===== src/rtl/rob_queue_if.sv =====
// Handshake and data bundle between issue/CDB/register file and the reorder buffer.
interface rob_queue_if #(
  parameter int XLEN           = 32,
  parameter int REG_ADDR_WIDTH = 5,
  parameter int ADDR_WIDTH     = 3,
  parameter int NUM_WB         = 2
);
  logic                         flush;
  logic                         alloc_valid;
  logic                         alloc_ready;
  logic                         alloc_reg_en;
  logic [REG_ADDR_WIDTH-1:0]    alloc_rd;
  logic [ADDR_WIDTH-1:0]        alloc_tag;
  logic [NUM_WB-1:0]            wb_valid;
  logic [NUM_WB*ADDR_WIDTH-1:0] wb_tag;
  logic [NUM_WB*XLEN-1:0]       wb_value;
  logic [ADDR_WIDTH-1:0]        snoop_tag;
  logic                         snoop_done;
  logic [XLEN-1:0]              snoop_value;
  logic                         commit_valid;
  logic                         commit_ready;
  logic                         commit_reg_en;
  logic [REG_ADDR_WIDTH-1:0]    commit_rd;
  logic [XLEN-1:0]              commit_value;
  logic [ADDR_WIDTH-1:0]        commit_tag;
  logic [ADDR_WIDTH:0]          count;
  logic                         empty;
  logic                         full;

  // Issue, CDB and register-file side
  modport master (
    output flush, alloc_valid, alloc_reg_en, alloc_rd, wb_valid, wb_tag, wb_value,
           snoop_tag, commit_ready,
    input  alloc_ready, alloc_tag, snoop_done, snoop_value, commit_valid,
           commit_reg_en, commit_rd, commit_value, commit_tag, count, empty, full
  );

  // Reorder buffer side
  modport slave (
    input  flush, alloc_valid, alloc_reg_en, alloc_rd, wb_valid, wb_tag, wb_value,
           snoop_tag, commit_ready,
    output alloc_ready, alloc_tag, snoop_done, snoop_value, commit_valid,
           commit_reg_en, commit_rd, commit_value, commit_tag, count, empty, full
  );
endinterface


===== src/rtl/rob_queue.sv =====
// Reorder buffer: in-order allocate at the tail, out-of-order CDB writeback,
// combinational operand snoop with CDB forwarding, in-order commit at the head.
module rob_queue #(
  parameter int XLEN           = 32,
  parameter int REG_ADDR_WIDTH = 5,
  parameter int ADDR_WIDTH     = 3,
  parameter int NUM_WB         = 2
) (
  input logic        clk,
  input logic        rst,
  rob_queue_if.slave bus
);
  localparam int DEPTH = 1 << ADDR_WIDTH;
  localparam logic [ADDR_WIDTH:0]   CNT_ONE   = 1;
  localparam logic [ADDR_WIDTH:0]   CNT_DEPTH = DEPTH;
  localparam logic [ADDR_WIDTH-1:0] PTR_ONE   = 1;

  logic [DEPTH-1:0]          valid_q;
  logic [DEPTH-1:0]          done_q;
  logic [DEPTH-1:0]          reg_en_q;
  logic [REG_ADDR_WIDTH-1:0] rd_q    [DEPTH];
  logic [XLEN-1:0]           value_q [DEPTH];

  logic [ADDR_WIDTH-1:0] head_q;
  logic [ADDR_WIDTH-1:0] tail_q;
  logic [ADDR_WIDTH:0]   count_q;

  logic [ADDR_WIDTH-1:0] wb_tag_a   [NUM_WB];
  logic [XLEN-1:0]       wb_value_a [NUM_WB];

  logic alloc_fire;
  logic commit_fire;
  logic snp_done;
  logic [XLEN-1:0] snp_value;

  // Unpack the CDB ports, port 0 in the LSBs
  for (genvar p = 0; p < NUM_WB; p++) begin : g_wb_unpack
    assign wb_tag_a[p]   = bus.wb_tag[p*ADDR_WIDTH +: ADDR_WIDTH];
    assign wb_value_a[p] = bus.wb_value[p*XLEN +: XLEN];
  end

  // Ready depends only on occupancy, so a same-cycle commit never frees a slot for a full queue
  assign bus.alloc_ready = (count_q != CNT_DEPTH);
  assign bus.alloc_tag   = tail_q;
  assign bus.count       = count_q;
  assign bus.empty       = (count_q == '0);
  assign bus.full        = (count_q == CNT_DEPTH);

  assign bus.commit_valid  = valid_q[head_q] & done_q[head_q];
  assign bus.commit_reg_en = reg_en_q[head_q];
  assign bus.commit_rd     = rd_q[head_q];
  assign bus.commit_value  = value_q[head_q];
  assign bus.commit_tag    = head_q;

  assign alloc_fire  = bus.alloc_valid & bus.alloc_ready;
  assign commit_fire = bus.commit_valid & bus.commit_ready;

  // Snoop lookup with same-cycle CDB forwarding; later ports override earlier ones
  always_comb begin
    snp_done  = done_q[bus.snoop_tag];
    snp_value = value_q[bus.snoop_tag];
    for (int p = 0; p < NUM_WB; p++) begin
      if (bus.wb_valid[p] && (wb_tag_a[p] == bus.snoop_tag)) begin
        snp_done  = 1'b1;
        snp_value = wb_value_a[p];
      end
    end
  end

  assign bus.snoop_done  = valid_q[bus.snoop_tag] & snp_done;
  assign bus.snoop_value = snp_value;

  // Control state: entry valid/done bits, pointers and occupancy; flush mirrors reset
  always_ff @(posedge clk or posedge rst) begin
    if (rst) begin
      valid_q <= '0;
      done_q  <= '0;
      head_q  <= '0;
      tail_q  <= '0;
      count_q <= '0;
    end else if (bus.flush) begin
      valid_q <= '0;
      done_q  <= '0;
      head_q  <= '0;
      tail_q  <= '0;
      count_q <= '0;
    end else begin
      for (int p = 0; p < NUM_WB; p++) begin
        if (bus.wb_valid[p] && valid_q[wb_tag_a[p]]) begin
          done_q[wb_tag_a[p]] <= 1'b1;
        end
      end
      // Head and tail can only coincide when empty or full, where one of the two cannot fire
      if (commit_fire) begin
        valid_q[head_q] <= 1'b0;
        head_q          <= head_q + PTR_ONE;
      end
      if (alloc_fire) begin
        valid_q[tail_q] <= 1'b1;
        done_q[tail_q]  <= 1'b0;
        tail_q          <= tail_q + PTR_ONE;
      end
      case ({alloc_fire, commit_fire})
        2'b10:   count_q <= count_q + CNT_ONE;
        2'b01:   count_q <= count_q - CNT_ONE;
        default: count_q <= count_q;
      endcase
    end
  end

  // Entry payload: no reset needed, contents are only meaningful while the entry is valid
  always_ff @(posedge clk) begin
    if (!bus.flush) begin
      if (alloc_fire) begin
        reg_en_q[tail_q] <= bus.alloc_reg_en;
        rd_q[tail_q]     <= bus.alloc_rd;
      end
      for (int p = 0; p < NUM_WB; p++) begin
        if (bus.wb_valid[p] && valid_q[wb_tag_a[p]]) begin
          value_q[wb_tag_a[p]] <= wb_value_a[p];
        end
      end
    end
  end
endmodule


===== src/flat_wrapper.sv =====
// flat-port wrapper written by rule: the top's interface ports become plain ports
module rob_queue_flat 
#(
  parameter int XLEN           = 32,
  parameter int REG_ADDR_WIDTH = 5,
  parameter int ADDR_WIDTH     = 3,
  parameter int NUM_WB         = 2
)
  (clk, rst, bus_flush, bus_alloc_valid, bus_alloc_reg_en, bus_alloc_rd, bus_wb_valid, bus_wb_tag, bus_wb_value, bus_snoop_tag, bus_commit_ready, bus_alloc_ready, bus_alloc_tag, bus_snoop_done, bus_snoop_value, bus_commit_valid, bus_commit_reg_en, bus_commit_rd, bus_commit_value, bus_commit_tag, bus_count, bus_empty, bus_full);
  rob_queue_if #(.XLEN(XLEN), .REG_ADDR_WIDTH(REG_ADDR_WIDTH), .ADDR_WIDTH(ADDR_WIDTH), .NUM_WB(NUM_WB)) bus_i ();
  input logic clk;
  input logic rst;
  input wire logic [$bits(bus_i.flush)-1:0] bus_flush;
  input wire logic [$bits(bus_i.alloc_valid)-1:0] bus_alloc_valid;
  input wire logic [$bits(bus_i.alloc_reg_en)-1:0] bus_alloc_reg_en;
  input wire logic [$bits(bus_i.alloc_rd)-1:0] bus_alloc_rd;
  input wire logic [$bits(bus_i.wb_valid)-1:0] bus_wb_valid;
  input wire logic [$bits(bus_i.wb_tag)-1:0] bus_wb_tag;
  input wire logic [$bits(bus_i.wb_value)-1:0] bus_wb_value;
  input wire logic [$bits(bus_i.snoop_tag)-1:0] bus_snoop_tag;
  input wire logic [$bits(bus_i.commit_ready)-1:0] bus_commit_ready;
  output wire logic [$bits(bus_i.alloc_ready)-1:0] bus_alloc_ready;
  output wire logic [$bits(bus_i.alloc_tag)-1:0] bus_alloc_tag;
  output wire logic [$bits(bus_i.snoop_done)-1:0] bus_snoop_done;
  output wire logic [$bits(bus_i.snoop_value)-1:0] bus_snoop_value;
  output wire logic [$bits(bus_i.commit_valid)-1:0] bus_commit_valid;
  output wire logic [$bits(bus_i.commit_reg_en)-1:0] bus_commit_reg_en;
  output wire logic [$bits(bus_i.commit_rd)-1:0] bus_commit_rd;
  output wire logic [$bits(bus_i.commit_value)-1:0] bus_commit_value;
  output wire logic [$bits(bus_i.commit_tag)-1:0] bus_commit_tag;
  output wire logic [$bits(bus_i.count)-1:0] bus_count;
  output wire logic [$bits(bus_i.empty)-1:0] bus_empty;
  output wire logic [$bits(bus_i.full)-1:0] bus_full;
  assign bus_i.flush = bus_flush;
  assign bus_i.alloc_valid = bus_alloc_valid;
  assign bus_i.alloc_reg_en = bus_alloc_reg_en;
  assign bus_i.alloc_rd = bus_alloc_rd;
  assign bus_i.wb_valid = bus_wb_valid;
  assign bus_i.wb_tag = bus_wb_tag;
  assign bus_i.wb_value = bus_wb_value;
  assign bus_i.snoop_tag = bus_snoop_tag;
  assign bus_i.commit_ready = bus_commit_ready;
  assign bus_alloc_ready = bus_i.alloc_ready;
  assign bus_alloc_tag = bus_i.alloc_tag;
  assign bus_snoop_done = bus_i.snoop_done;
  assign bus_snoop_value = bus_i.snoop_value;
  assign bus_commit_valid = bus_i.commit_valid;
  assign bus_commit_reg_en = bus_i.commit_reg_en;
  assign bus_commit_rd = bus_i.commit_rd;
  assign bus_commit_value = bus_i.commit_value;
  assign bus_commit_tag = bus_i.commit_tag;
  assign bus_count = bus_i.count;
  assign bus_empty = bus_i.empty;
  assign bus_full = bus_i.full;
  rob_queue #(.XLEN(XLEN), .REG_ADDR_WIDTH(REG_ADDR_WIDTH), .ADDR_WIDTH(ADDR_WIDTH), .NUM_WB(NUM_WB)) u_core (.clk(clk), .rst(rst), .bus(bus_i));
endmodule

===== config.mk =====
export PLATFORM = asap7
export DESIGN_NAME = rob_queue_flat
export DESIGN_NICKNAME = d
export VERILOG_FILES = /design/src/rtl/rob_queue_if.sv /design/src/rtl/rob_queue.sv /design/src/flat_wrapper.sv
export SDC_FILE = /design/constraint.sdc
export NUM_CORES = 1
export LEC_CHECK = 0
export ABC_AREA = 1
export ABC_CLOCK_PERIOD_IN_PS = 633
export BUFFER_PORTS_ARGS = -buffer_cell BUFx3_ASAP7_75t_R
export CAP_MARGIN = 20
export CORE_MARGIN = 2
export CORE_UTILIZATION = 50
export CORNER = TC
export DETAILED_ROUTE_END_ITERATION = 8
export PLACE_DENSITY = 0.79
export SYNTH_ARGS = -nofsm -noshare
export SYNTH_HDL_FRONTEND = slang
export SYNTH_SLANG_ARGS = --single-unit
export TNS_END_PERCENT = 5

===== constraint.sdc =====
# times in ps, capacitances in fF
create_clock -name clk -period 633 [get_ports clk]
set_input_delay 31.65 -clock clk [delete_from_list [all_inputs] [get_ports clk]]
set_output_delay 31.65 -clock clk [all_outputs]
set_load 2 [all_outputs]

===== asap7_excerpts/config.mk =====
# Excerpt of asap7/config.mk
# The design's config.mk overrides what is set with ?=.
export DONT_USE_CELLS          = *x1p*_ASAP7* *xp*_ASAP7*
export DONT_USE_CELLS          += SDF* ICG*
export IO_PLACER_H             ?= M4
export IO_PLACER_V             ?= M5
export PLACE_DENSITY ?= 0.60
export MIN_ROUTING_LAYER       ?= M2
export MIN_CLK_ROUTING_LAYER   ?= M4
export MAX_ROUTING_LAYER       ?= M7

===== asap7_excerpts/tech.lef =====
# Excerpt of asap7/lef/asap7_tech_1x_201209.lef
LAYER M2
  TYPE ROUTING ;
  DIRECTION HORIZONTAL ;
  WIDTH 0.018 ;
  PITCH 0.045 0.036 ;
END M2
LAYER M3
  TYPE ROUTING ;
  DIRECTION VERTICAL ;
  PITCH 0.036 ;
  WIDTH 0.018 ;
END M3
LAYER M4
  TYPE ROUTING ;
  DIRECTION HORIZONTAL ;
  PITCH 0.048 ;
  WIDTH 0.024 ;
END M4
LAYER M5
  TYPE ROUTING ;
  DIRECTION VERTICAL ;
  PITCH 0.048 ;
  WIDTH 0.024 ;
END M5
LAYER M6
  TYPE ROUTING ;
  DIRECTION HORIZONTAL ;
  PITCH 0.064 ;
  WIDTH 0.032 ;
END M6
LAYER M7
  TYPE ROUTING ;
  DIRECTION VERTICAL ;
  PITCH 0.064 ;
  WIDTH 0.032 ;
  TYPE ROUTING ;
  DIRECTION VERTICAL ;
END M7
# Excerpt of asap7/lef/asap7sc7p5t_28_R_1x_220121a.lef
SITE asap7sc7p5t
  CLASS CORE ;
  SIZE 0.054 BY 0.270 ;
END asap7sc7p5t

===== asap7_excerpts/setRC.tcl =====
# Excerpt of asap7/setRC.tcl
# kohm/um and fF/um, for estimates until the routed wires are extracted.
set_layer_rc -layer M2 -resistance 4.62311E-02 -capacitance 1.84542E-01
set_layer_rc -layer M3 -resistance 3.63251E-02 -capacitance 1.53955E-01
set_layer_rc -layer M4 -resistance 2.03083E-02 -capacitance 1.89434E-01
set_layer_rc -layer M5 -resistance 1.93005E-02 -capacitance 1.71593E-01
set_layer_rc -layer M6 -resistance 1.18619E-02 -capacitance 1.76146E-01
set_layer_rc -layer M7 -resistance 1.25311E-02 -capacitance 1.47030E-01
set_wire_rc -signal -resistance 3.23151E-02 -capacitance 1.73323E-01
set_wire_rc -clock -resistance 5.13971E-02 -capacitance 1.44549E-01

===== asap7_excerpts/cells.lib =====
/* Excerpt of the cell library that the flow read, with its values unchanged. Cells: for some kinds
   of gate, the type with the most total area after synthesis (run 1). It also covers part of the
   worst setup path after layout (run 1). Some of that path's arcs have their delay table, in full.
   The other tables are samples, cut to their first index points. All files have the units and
   conditions of the first. Other cells, attributes and tables are omitted. */
/* asap7/lib/NLDM/asap7sc7p5t_AO_RVT_TT_nldm_211120.lib.gz */
library (asap7sc7p5t_AO_RVT_TT_nldm_211120) {
  delay_model : table_lookup;
  capacitive_load_unit (1,ff);
  leakage_power_unit : "1pW";
  time_unit : "1ps";
  voltage_unit : "1V";
  input_threshold_pct_fall : 50;
  input_threshold_pct_rise : 50;
  nom_temperature : 25;
  nom_voltage : 0.7;
  output_threshold_pct_fall : 50;
  output_threshold_pct_rise : 50;
  slew_lower_threshold_pct_fall : 10;
  slew_lower_threshold_pct_rise : 10;
  slew_upper_threshold_pct_fall : 90;
  slew_upper_threshold_pct_rise : 90;
  operating_conditions (PVT_0P7V_25C) {
    process : 1;
    temperature : 25;
    voltage : 0.7;
  }
  cell (AO21x1_ASAP7_75t_R) {
    area : 0.08748;
    leakage_power () {
      value : 121.333;
    }
    pin (Y) {
      direction : output;
      function : "(A1 * A2) + (B)";
    }
    pin (A1) {
      direction : input;
      capacitance : 0.556025;
    }
    pin (A2) {
      direction : input;
      capacitance : 0.57002;
    }
    pin (B) {
      direction : input;
      capacitance : 0.570737;
    }
  }
}
/* asap7/lib/NLDM/asap7sc7p5t_OA_RVT_TT_nldm_211120.lib.gz */
library (asap7sc7p5t_OA_RVT_TT_nldm_211120) {
  power_lut_template (power_template_7x7_x1) {
    variable_1 : input_transition_time;
    variable_2 : total_output_net_capacitance;
  }
  cell (OAI21x1_ASAP7_75t_R) {
    area : 0.11664;
    leakage_power () {
      value : 140.085;
    }
    pin (Y) {
      direction : output;
      function : "(!A1 * !A2) + (!B)";
      internal_power () {
        related_pin : "B";
        when : "(!A1 * A2)";
        rise_power (power_template_7x7_x1) {
          index_1 ("5, 10, 20");
          index_2 ("0.72, 1.44");
          values ( \
            "0.340016, 0.343668", \
            "0.330112, 0.336726", \
            "0.325808, 0.327741" \
          );
        }
      }
    }
    pin (A1) {
      direction : input;
      capacitance : 1.1124;
    }
    pin (A2) {
      direction : input;
      capacitance : 0.952497;
    }
    pin (B) {
      direction : input;
      capacitance : 1.25069;
    }
  }
}
/* asap7/lib/NLDM/asap7sc7p5t_SEQ_RVT_TT_nldm_220123.lib */
library (asap7sc7p5t_SEQ_RVT_TT_nldm_220123) {
  lu_table_template (delay_template_7x7) {
    variable_1 : input_net_transition;
    variable_2 : total_output_net_capacitance;
  }
  power_lut_template (passive_power_template_7x1) {
    variable_1 : input_transition_time;
  }
  cell (DFFASRHQNx1_ASAP7_75t_R) {
    area : 0.37908;
    pin (QN) {
      direction : output;
      function : "IQN";
      timing () {
        related_pin : "CLK";
        timing_sense : non_unate;
        timing_type : rising_edge;
        cell_fall (delay_template_7x7) {
          index_1 ("5, 10, 20, 40, 80, 160, 320");
          index_2 ("0.72, 1.44, 2.88, 5.76, 11.52, 23.04, 46.08");
          values ( \
            "52.3163, 58.133, 67.2161, 80.6453, 102.26, 141.037, 216.121", \
            "54.0278, 59.8579, 68.9454, 82.3745, 103.994, 142.767, 217.848", \
            "57.3852, 63.2169, 72.3062, 85.7377, 107.359, 146.133, 221.215", \
            "63.0432, 68.8819, 77.9739, 91.4094, 113.046, 151.79, 226.828", \
            "71.2421, 77.1001, 86.1947, 99.6339, 121.274, 160.028, 235.072", \
            "82.509, 88.3227, 97.4044, 110.844, 132.466, 171.227, 246.26", \
            "97.6352, 103.419, 112.47, 125.896, 147.549, 186.348, 261.403" \
          );
        }
      }
    }
    pin (CLK) {
      direction : input;
      capacitance : 0.462899;
    }
    pin (D) {
      direction : input;
      capacitance : 0.561679;
    }
    pin (RESETN) {
      direction : input;
      capacitance : 0.73979;
    }
    pin (SETN) {
      direction : input;
      capacitance : 1.07945;
    }
    ff (IQN,IQNN) {
      clear : "!SETN";
      clocked_on : "CLK";
      next_state : "!D";
      preset : "!RESETN";
    }
  }
  cell (DFFHQNx1_ASAP7_75t_R) {
    area : 0.2916;
    leakage_power () {
      value : 229.737;
    }
    pin (QN) {
      direction : output;
      function : "IQN";
    }
    pin (CLK) {
      direction : input;
      capacitance : 0.474736;
      internal_power () {
        when : "(!D * !QN)";
        fall_power (passive_power_template_7x1) {
          index_1 ("5, 10");
          values ( \
            "0.573837, 0.570405" \
          );
        }
      }
    }
    pin (D) {
      direction : input;
      capacitance : 0.558822;
    }
    ff (IQN,IQNN) {
      clocked_on : "CLK";
      next_state : "!D";
    }
  }
}
/* asap7/lib/NLDM/asap7sc7p5t_SIMPLE_RVT_TT_nldm_211120.lib.gz */
library (asap7sc7p5t_SIMPLE_RVT_TT_nldm_211120) {
  lu_table_template (delay_template_7x7_x1) {
    variable_1 : input_net_transition;
    variable_2 : total_output_net_capacitance;
  }
  cell (NOR2x1_ASAP7_75t_R) {
    area : 0.08748;
    pin (Y) {
      direction : output;
      function : "(!A * !B)";
      timing () {
        related_pin : "B";
        timing_sense : negative_unate;
        timing_type : combinational;
        cell_fall (delay_template_7x7_x1) {
          index_1 ("5, 10, 20, 40, 80, 160, 320");
          index_2 ("0.72, 1.44, 2.88, 5.76, 11.52, 23.04, 46.08");
          values ( \
            "7.43746, 9.9339, 14.7059, 24.0768, 42.7838, 80.1094, 154.764", \
            "9.06089, 11.5417, 16.4448, 25.7787, 44.5342, 81.8424, 156.466", \
            "11.6821, 14.8341, 19.867, 29.299, 48.0189, 85.2409, 159.968", \
            "15.2783, 19.5744, 26.2043, 36.3938, 55.0684, 92.5107, 166.811", \
            "20.1884, 25.9605, 35.1044, 48.7026, 69.7167, 107.044, 181.205", \
            "26.9752, 34.8514, 47.2917, 66.0905, 94.0984, 135.964, 210.14", \
            "36.3657, 47.0843, 63.6853, 89.4632, 127.108, 184.665, 268.804" \
          );
        }
      }
    }
    pin (A) {
      direction : input;
      capacitance : 1.00136;
    }
    pin (B) {
      direction : input;
      capacitance : 1.01718;
    }
  }
}

# ---- Cells and area after synthesis (run 1), for the excerpt's cell types
# cell_type n total_area_um2
set synth_cells_by_type {}
lappend synth_cells_by_type {DFFHQNx1 304 88.646}
lappend synth_cells_by_type {OAI21x1 736 85.847}
lappend synth_cells_by_type {AO21x1 425 37.179}
lappend synth_cells_by_type {DFFASRHQNx1 26 9.856}
lappend synth_cells_by_type {NOR2x1 91 7.961}
lappend synth_cells_by_type {{types not in the excerpt (32)} 1463 123.376}
lappend synth_cells_by_type {{all cells} 3045 352.865}

# ---- Cell delays on the worst setup path of the routed design (run 1)
# Extracted parasitics: loads include the wires, and delays are computed at the effective capacitance, not at the whole load.
dict set report layout_launch {
  kind {register to output}
  launch_clk_at_ps 93.7
}
# cell_type arc edge_in_out input_wire_delay_ps in_slew_ps load_cap_fF arc_delay_ps
set layout_path_arcs {}
lappend layout_path_arcs {DFFASRHQNx1 CLK->QN rise->fall 0.0 22.5 3.09 73.9}
lappend layout_path_arcs {INVx3 A->Y fall->rise 0.1 39.8 33.26 56.2}
lappend layout_path_arcs {BUFx3 A->Y rise->rise 10.8 114.8 30.67 71.9}
lappend layout_path_arcs {NOR2x1 B->Y rise->fall 9.0 106.5 2.09 33.5}
lappend layout_path_arcs {BUFx3 A->Y fall->fall 0.1 44.7 33.42 55.3}
lappend layout_path_arcs {NAND2x1 B->Y fall->rise 13.6 99.9 0.55 24.8}
lappend layout_path_arcs {OA211x2 C->Y rise->rise 0.0 26.4 1.18 30.4}
lappend layout_path_arcs {NOR2x1 B->Y rise->fall 0.1 15.4 0.74 10.5}
lappend layout_path_arcs {AO21x1 B->Y fall->fall 0.1 28.5 2.47 33.0}
lappend layout_path_arcs {BUFx3 A->Y fall->fall 0.8 23.8 2.46 24.6}
dict set report layout_capture {
  arrival_time_ps 542.9
  t_required_ps 601.3
  slack_ps 58.5
}

==> flow_summary.ini, run 1 <==
[critical_path]
worst_setup_path_start_kind = flop
rr_worst_depth = 9
critPathArrivalTime_ps = 543
r2r_start = u_core.valid_q[4]
cp.required_ps = 601
rrSetupSlack_ps = 161
rr_endpoint = u_core.value_q[0][20]
critPathKind = reg2out
worstSetupEndpointType = output pin
crit_fanout = 38

[synthesis]
yosysTopAreaCell = DFFHQNx1
synth.top_cell.area_share = 0.251
synth_compound_area_frac = 0.473
yosysMostFrequentCell = OAI21x1
yosys.area_share.simple = 0.133
ys_warn_count = 1
synth_area_um2 = 353
ys_seq_area_frac = 0.279
synthXorXnorAreaFrac = 0.00318
ys_ff_latch = 330
yosys-top-cells-count = OAI21x1, AO21x1, INVx1
synth_area_leaders = DFFHQNx1, OAI21x1, AO21x1
synthArstFlopShare = 0.0788
syn_avg_cell_area_um2 = 0.116
synth_cell_types = 37
synth_comb_area_leader = compound AO/OA/AOI/OAI gates
synthAdderAreaFrac = 0.000578
ys.flop_type = DFFHQNx1
synthCells = 3045

[sta]
max_slew_margin = -0.0831
setup_violations = 0
hold_slack_ps = 3.48
hold_viol = 0
rsz0062_at_grt = no
worst_slack_ps = 58.5
setup_tns_ps = 0
fmax_mhz = 1740
finalCriticalPeriod_ps = 575
finalMaxSlewViolations = 28
period_share = 0.908
skew_ps = 9.42
tightest_slew_ps = 347

[die]
die_area_um2 = 934
io_pins = 171
rows = 97
die_w_um = 30.6
initial_core_util = 0.509
die_y_um = 30.6
core_um2 = 693

[power]
total_leakage_power_nw = 374
powerDensity_mw_per_mm2 = 4850
peakVddDrop_uv = 2390

[clock_network]
cts_resized = 0
clk_latency_ps = 94
clock_sinks = 330
cts.path.max_buffers = 3
cts_made_buffers = 20
clkTransAtPathRegs_ps = 23
cts.root.buffer_cell = BUFx8
cts_max_level = 1
cts_tree = built

[cells_and_area]
diodes = 0
drive_above_1_share = 0.296
fillCellCount = 3674
nets = 3311
seq_area_um2 = 98.5
syn_to_final_growth_pct = 8.22
multi_input_area_um2 = 215

[route]
wl_per_cell_um = 2.90
dr.pass1.iters = 4
final_antenna_net_count = 0
drc_errors = 0
wl_um = 10100
vias_per_cell = 8.43
drt_first_iter_violations = 661
num_vias = 29300

[grt]
track_usage = 0.125
grt_overflow = 0
grt_max_degree = 114
grt_pass1_wl_um = 14900
grt_pass1_vias = 25900

[run]
cap_violations = 0

[placed_design]
port_buffers = 170
hpwl_um = 6080
gp_congestion = 0.585
pre_cts_ws_ps = 141

[worst_hold_path]
hold_path_end = u_core.bus.count[2]
min_path_cells = 5
hp-class = in2reg
min-delay-start = bus_commit_ready

[run_status]
violations = max-slew violations
status = complete, but fails checks
-- report_power, final --
part	total [mW]	leakage (nW)	internal (mW)	switching [mW]
Combinational	0.528	290	0.244	0.283
Sequential	0.812	71.3	0.758	0.0540
Clock	0.514	13.3	0.275	0.238
-- registers in the layout, summed over array words and instances (netlist names) --
name / flops
u_core.done_q: 8
u_core.bus.commit_tag: 3
u_core.valid_q: 8
u_core.rd_q: 40
u_core.reg_en_q: 8
u_core.bus.count: 4
u_core.value_q: 256
u_core.bus.alloc_tag: 3
-- layout by cell type (no fill, tap or decap), drive strengths merged, types with 27 or more instances in the layout --
master  instances
OAI21         736
DFFHQN        304
AO221          89
NOR2           99
AOI21          27
OA21          182
AND3           58
AO21          425
NAND2          93
AND2          239
INV           377
BUF           453
OA22           31
-- area by class of cell --
type                    instances  share of cell area
repair buffers                424              0.0921
clock inverters                 7             0.00141
flip-flops and latches        330               0.258
multi-input cells            2052               0.563
inverters                     370              0.0428
clock buffers                  29              0.0213
tie cells                      26             0.00298
well taps                     243              0.0186
-- cell families after synthesis --
family / Yosys count
other cells: 1
simple gates: 522
xor+xnor: 7
compound gates: 1522
flops: 330
fa+ha+maj: 1
buf+inv: 662
-- worst max path at each step --
stage                             startpoint                    to  cells past startpoint
global placement            bus_snoop_tag[1]        bus_snoop_done                      8
finish              u_core.bus.commit_tag[0]  bus_commit_value[26]                      9
CTS                 u_core.bus.commit_tag[0]  bus_commit_value[26]                      9
detailed placement          bus_snoop_tag[1]        bus_snoop_done                      8
floorplan           u_core.bus.commit_tag[0]   u_core.bus.count[2]                     14
global route        u_core.bus.commit_tag[0]  bus_commit_value[21]                      9
-- routing by layer --
metal,wire length [um],track usage,up-vias
M7,0,0,-
M6,0,0,0
M5,324,0.0246,0
M4,1460,0.0275,267
M3,5050,0.266,2498
M2,3270,0.285,15900
M1,-,-,10700
-- what timing repair did --
| action | CTS | global route |
|---|---|---|
| hold endpoints to repair | 342 | 0 |
| setup buffers | 0 | 0 |
| hold buffers | 209 | 0 |
-- worst max-delay path, cell delays in order (launching register included) --
cell and delay [ps]:
DFFASRHQNx1 74, INVx3 56, BUFx3 72, NOR2x1 33, BUFx3 55, NAND2x1 25
OA211x2 30, NOR2x1 11, AO21x1 33, BUFx3 25
-- per-stage QoR --
step                      cells   util  area, um2  power [mW]
after global routing       3481  0.551        382        1.89
after detailed placement   3236  0.517        358        1.33
after CTS                  3481  0.551        382        1.85
after global placement     3236  0.517        358        1.33
after floorplan            3070      -        354        1.23
final                      3481  0.551        382        1.85
Note: power is estimated with default switching activity, not from simulation.
==> run 2, diff against run 1 <==
--- a/config.mk
+++ b/config.mk
@@ -13,7 +13,7 @@
 export CORE_UTILIZATION = 50
 export CORNER = TC
 export DETAILED_ROUTE_END_ITERATION = 8
-export PLACE_DENSITY = 0.79
+export PLACE_DENSITY = 0.7
 export SYNTH_ARGS = -nofsm -noshare
 export SYNTH_HDL_FRONTEND = slang
 export SYNTH_SLANG_ARGS = --single-unit
==> run 2 against run 1 <==
The run still ends with max-slew violations unresolved. Die area unchanged. Non-clock buffer count is 15 higher. Total power rose by 0.33%. Setup slack worse by 17 ps. First-iteration DRC count is 0.30% lower. Critical path depth is 3 lower. Sequential share of layout area is 0.10 points lower. Cell count is 0.49% higher. Combinational power is 0.8% higher. Wire length grew 6.1%. Register-to-register slack got worse by 15 ps. Critical endpoint is now bus_commit_value[13]. Largest power group unchanged. Highest routed layer is now M7.
==> flow_summary.ini, run 2 (same netlist as run 1, synthesis figures left out) <==
[cells_and_area]
fillCellCount = 3677
most-common-layout-cells = OAI21x1, AO21x1, INVx1, DFFHQNx1, AND2x2
nets = 3327
diodes = 0
largest_reg_flops = 256
drive_above_1_share = 0.300
fin_util = 0.553
syn_to_final_growth_pct = 8.65
seq_area_um2 = 98.5
final_common_cell = OAI21x1
multi_input_area_um2 = 215

[worst_hold_path]
min-delay-start = bus_commit_ready
min_path_cells = 5
hp-class = in2reg
hold_path_end = u_core.bus.count[2]

[critical_path]
crit_slowest_cell = DFFASRHQNx1
crit_fanout = 69
critPathArrivalTime_ps = 559
rrSetupSlack_ps = 146
critPathKind = reg2out
worstSetupEndpointType = output pin
cpLargestDelayFamily = buffers and inverters
crit_top_cell = BUFx3
worst_setup_path_start_kind = flop
cp.required_ps = 601
r2r_start = u_core.bus.commit_tag[1]
rr_worst_depth = 11
cp_cell_sequence = BUFx3, NOR2x1, BUFx3, AO221x1, AO21x1, BUFx3
slowest_delay_ps = 103
rr_endpoint = u_core.bus.count[2]
crit_buf_inv = 3

[route]
dr.pass1.iters = 4
drc_errors = 0
vias_per_cell = 8.61
final_antenna_net_count = 0
drt_first_iter_violations = 659
wl_um = 10700
num_vias = 30100
wl_per_cell_um = 3.06

[run]
cap_violations = 0

[power]
powerDensity_mw_per_mm2 = 4850
peakVddDrop_uv = 2390
total_leakage_power_nw = 376
design_power_total_mw = 1.86

[grt]
grt_overflow = 0
track_usage = 0.132
use_m4 = 0.0399
grt_max_degree = 114
grt_pass1_wl_um = 15700
grt_pass1_vias = 27300
busiest_layer = M2
m3_usage = 0.276
m2_usage = 0.299

[die]
die_area_um2 = 934
die_y_um = 30.6
initial_core_util = 0.509
io_pins = 171
rows = 97
core_um2 = 693
die_w_um = 30.6

[sta]
tightest_slew_ps = 346
hold_viol = 0
setup_violations = 0
rsz0062_at_grt = no
setup_tns_ps = 0
fmax_mhz = 1690
finalMaxSlewViolations = 29
skew_ps = 10.7
finalCriticalPeriod_ps = 591
max_slew_margin = -0.0821
period_share = 0.934

[clock_network]
cts_max_level = 1
cts.root.buffer_cell = BUFx8
cts_setup_buffers = 0
cts_made_buffers = 21
cts_tree = built
clock_sinks = 330
clkTransAtPathRegs_ps = 18
clk_latency_ps = 96
cts.path.max_buffers = 3

[placed_design]
hpwl_um = 6310
port_buffers = 170
gp_congestion = 0.600

[run_status]
status = complete, but fails checks
violations = max-slew violations
-- run 2: changes by cell type in the layout (fill, tap and decap cells not counted), sizes merged --
cell	change
CKINVDC	+1
BUF	+17
INV	-1
-- run 2: per-layer routing --
layer | part of all wire | routed length, um
M2 | 0.33 | 3510
M3 | 0.49 | 5220
M4 | 0.15 | 1620
M5 | 0.033 | 356
M6 | 0.00056 | 6
M7 | 0.000093 | 1
-- run 2: report_power, final --
part / internal (mW) / switching [mW]
Combinational: 0.246 / 0.286
Sequential: 0.758 / 0.0537
Clock: 0.265 / 0.250
Total: 1.27 / 0.590
-- run 2: through the flow --
step / worst slack, ps / area [um2] / hold slack, ps / cells
floorplan: 234 / 354 / 39.3 / 3070
global placement: 153 / 358 / 56.8 / 3237
detailed placement: 147 / 358 / 57.2 / 3237
CTS: 53.2 / 383 / 1.62 / 3497
global route: 33.4 / 383 / 3.26 / 3498
finish: 41.9 / 383 / 4.42 / 3498
-- run 2: how the worst max path moves through the flow --
stage,endpoint,cells after the start,slack [ps],from
3_5_place_dp,bus_snoop_value[5],9,147,bus_snoop_tag[2]
5_1_grt,bus_commit_value[13],6,33,u_core.bus.commit_tag[1]
3_3_place_gp,bus_commit_value[13],6,153,u_core.bus.commit_tag[1]
2_1_floorplan,u_core.bus.count[2],14,234,u_core.bus.commit_tag[0]
4_1_cts,bus_commit_value[13],6,53,u_core.bus.commit_tag[1]
6_report,bus_commit_value[13],6,42,u_core.bus.commit_tag[1]
-- run 2: area by class of cell --
class,count,share of cell area
clock buffers,31,0.0205
clock inverters,7,0.00274
inverters,370,0.0426
multi-input cells,2052,0.561
flip-flops and latches,330,0.257
well taps,243,0.0185
tie cells,26,0.00297
repair buffers,439,0.0951
-- run 2: timing repair --
item / in CTS / in global routing
hold endpoints to repair: 345 / 0
gates resized for setup: 0 / 0
hold buffers: 222 / 0
-- run 2: worst min-delay path, cell delays in order --
cell	delay, ps
BUFx2	13
BUFx3	19
NAND3x1	11
NAND2x1	23
OAI22x1	13
==> run 3, diff against run 2 <==
--- a/config.mk
+++ b/config.mk
@@ -6,14 +6,15 @@
 export NUM_CORES = 1
 export LEC_CHECK = 0
 export ABC_AREA = 1
-export ABC_CLOCK_PERIOD_IN_PS = 633
+export ABC_CLOCK_PERIOD_IN_PS = 523
 export BUFFER_PORTS_ARGS = -buffer_cell BUFx3_ASAP7_75t_R
 export CAP_MARGIN = 20
 export CORE_MARGIN = 2
 export CORE_UTILIZATION = 50
 export CORNER = TC
 export DETAILED_ROUTE_END_ITERATION = 8
-export PLACE_DENSITY = 0.7
+export GPL_ROUTABILITY_DRIVEN = 0
+export PLACE_DENSITY = 0.72
 export SYNTH_ARGS = -nofsm -noshare
 export SYNTH_HDL_FRONTEND = slang
 export SYNTH_SLANG_ARGS = --single-unit
==> constraint.sdc (replaced) <==
# times in ps, capacitances in fF
create_clock -name clk -period 523 [get_ports clk]
set_input_delay 26.15 -clock clk [delete_from_list [all_inputs] [get_ports clk]]
set_output_delay 26.15 -clock clk [all_outputs]
set_load 2 [all_outputs]
==> run 3 against run 2 <==
The run now ends clean. Sequential power grew 21%. Wire length shrank 1.5%. Setup slack lost 29 ps. Via count grew 0.56%. Combinational power grew 22%. Sequential share of layout area shrank 0.23 points. Global-route usage shrank 0.15 points. Register-to-register slack lost 54 ps. Total power grew 22%. Hold slack lost 2.2 ps. Critical endpoint unchanged.
==> flow_summary.ini, run 3 (same netlist as run 1, synthesis figures left out) <==
[power]
powerDensity_mw_per_mm2 = 5850
total_leakage_power_nw = 383
peakVddDrop_uv = 2890
design_power_total_mw = 2.26

[placed_design]
port_buffers = 170
dpl_cell_area_um2 = 360
hpwl_um = 6320
dpl.cell_count = 3249

[critical_path]
r2r_start = u_core.valid_q[4]
worstSetupEndpointType = output pin
critPathKind = reg2out
crit_fanout = 64
critPathArrivalTime_ps = 483
rr_worst_depth = 10
rr_endpoint = u_core.value_q[7][25]
cp.required_ps = 497
rrSetupSlack_ps = 92
worst_setup_path_start_kind = flop

[cells_and_area]
final_area_um2 = 387
final_common_cell = OAI21x1
drive_above_1_share = 0.307
nets = 3361
largest_reg_flops = 256
syn_to_final_growth_pct = 9.64
final_cell_count_no_fill = 3532
most-common-layout-cells = OAI21x1, AO21x1, INVx1, DFFHQNx1, BUFx2
diodes = 0
fillCellCount = 3708

[sta]
setup_tns_ps = 0
setup_violations = 0
tightest_slew_ps = 269
skew_ps = 10.1
finalCriticalPeriod_ps = 510
hold_viol = 0
fmax_mhz = 1960
max_slew_margin = 0.159
finalMaxSlewViolations = 0
period_share = 0.974
rsz0062_at_grt = no

[worst_hold_path]
hold_path_end = u_core.value_q[6][3]
min-delay-start = bus_wb_value[3]
hp-class = in2reg
min_path_cells = 6

[grt]
grt_pass1_wl_um = 15600
grt_overflow = 0
grt_pass1_vias = 27200
track_usage = 0.131
grt_max_degree = 113

[clock_network]
cts_max_level = 1
clk_latency_ps = 96
clkTransAtPathRegs_ps = 18
cts.root.buffer_cell = BUFx8
clock_sinks = 330
cts_setup_buffers = 0
cts_made_buffers = 21
cts.path.max_buffers = 3
cts_tree = built

[route]
wl_per_cell_um = 2.99
drt_first_iter_violations = 674
dr.pass1.iters = 4
num_vias = 30300
final_antenna_net_count = 0
drc_errors = 0
vias_per_cell = 8.57
wl_um = 10600

[die]
rows = 97
initial_core_util = 0.509
io_pins = 171
die_y_um = 30.6
die_area_um2 = 934
core_um2 = 693
die_w_um = 30.6

[run_status]
status = finished clean

[run]
cap_violations = 0
run 3: cell types whose count changed in the layout (fill, tap and decap cells not counted), moves of 2 or more:
cell    previous run  this run
BUFx6f            10        25
BUFx3            203       198
INVx3              3         6
BUFx2            224       248
BUFx10             7         5
INVx4              2         0
BUFx4f             2         4
run 3: final cells by class:
| type | count | area, um2 | area share |
|---|---|---|---|
| multi-input cells | 2052 | 215 | 0.556 |
| clock buffers | 32 | 8.24 | 0.0213 |
| flip-flops and latches | 330 | 98.5 | 0.255 |
| inverters | 370 | 16.3 | 0.0422 |
| well taps | 243 | 7.09 | 0.0183 |
| clock inverters | 6 | 0.846 | 0.00219 |
| repair buffers | 473 | 39.7 | 0.103 |
| tie cells | 26 | 1.14 | 0.00294 |
run 3: timing repair:
item / CTS / global route
setup endpoints to repair: 0 / 2
endpoints found under the hold margin: 346 / 1
resized for setup: 0 / 1
hold buffers: 244 / 1
run 3: report_power, final:
part / internal, mW / switching [mW] / total, mW
clock: 0.335 / 0.297 / 0.633
sequential: 0.918 / 0.0659 / 0.984
combinational: 0.301 / 0.347 / 0.648
run 3: critical path, cell delays in order (launching register included):
cell and delay, ps:
DFFASRHQNx1 69, INVx3 49, BUFx3 98, OA21x2 49
OA21x2 22, AO221x1 22, AO21x1 25, BUFx3 22
run 3: through the flow:
| step | hold WS [ps] | utilization | setup WS, ps |
|---|---|---|---|
| detailed placement | 51.8 | 0.519 | 106 |
| global placement | 51.4 | 0.519 | 109 |
| finish | 2.23 | 0.558 | 13.4 |
| CTS | 0.00170 | 0.558 | 14.8 |
| floorplan | 33.8 | - | 124 |
| global route | 0.980 | 0.558 | 4.28 |
run 3: worst max-delay path by stage:
stage               slack [ps]              endpoint                startpoint  cells past startpoint
floorplan                  124   u_core.bus.count[2]  u_core.bus.commit_tag[0]                     14
finish                      13  bus_commit_value[13]  u_core.bus.commit_tag[0]                      7
global placement           109   bus_snoop_value[13]          bus_snoop_tag[1]                      8
CTS                         15  bus_commit_value[21]  u_core.bus.commit_tag[0]                      8
global route                 4  bus_commit_value[13]  u_core.bus.commit_tag[0]                      7
detailed placement         106   u_core.bus.count[2]  u_core.bus.commit_tag[0]                     12
run 3: layer usage:
layer  wire, um  global-route usage
M2         3430               0.294
M3         5170               0.275
M4         1660              0.0430
M5          271              0.0203
M6            3                   0
M7            6            0.000655
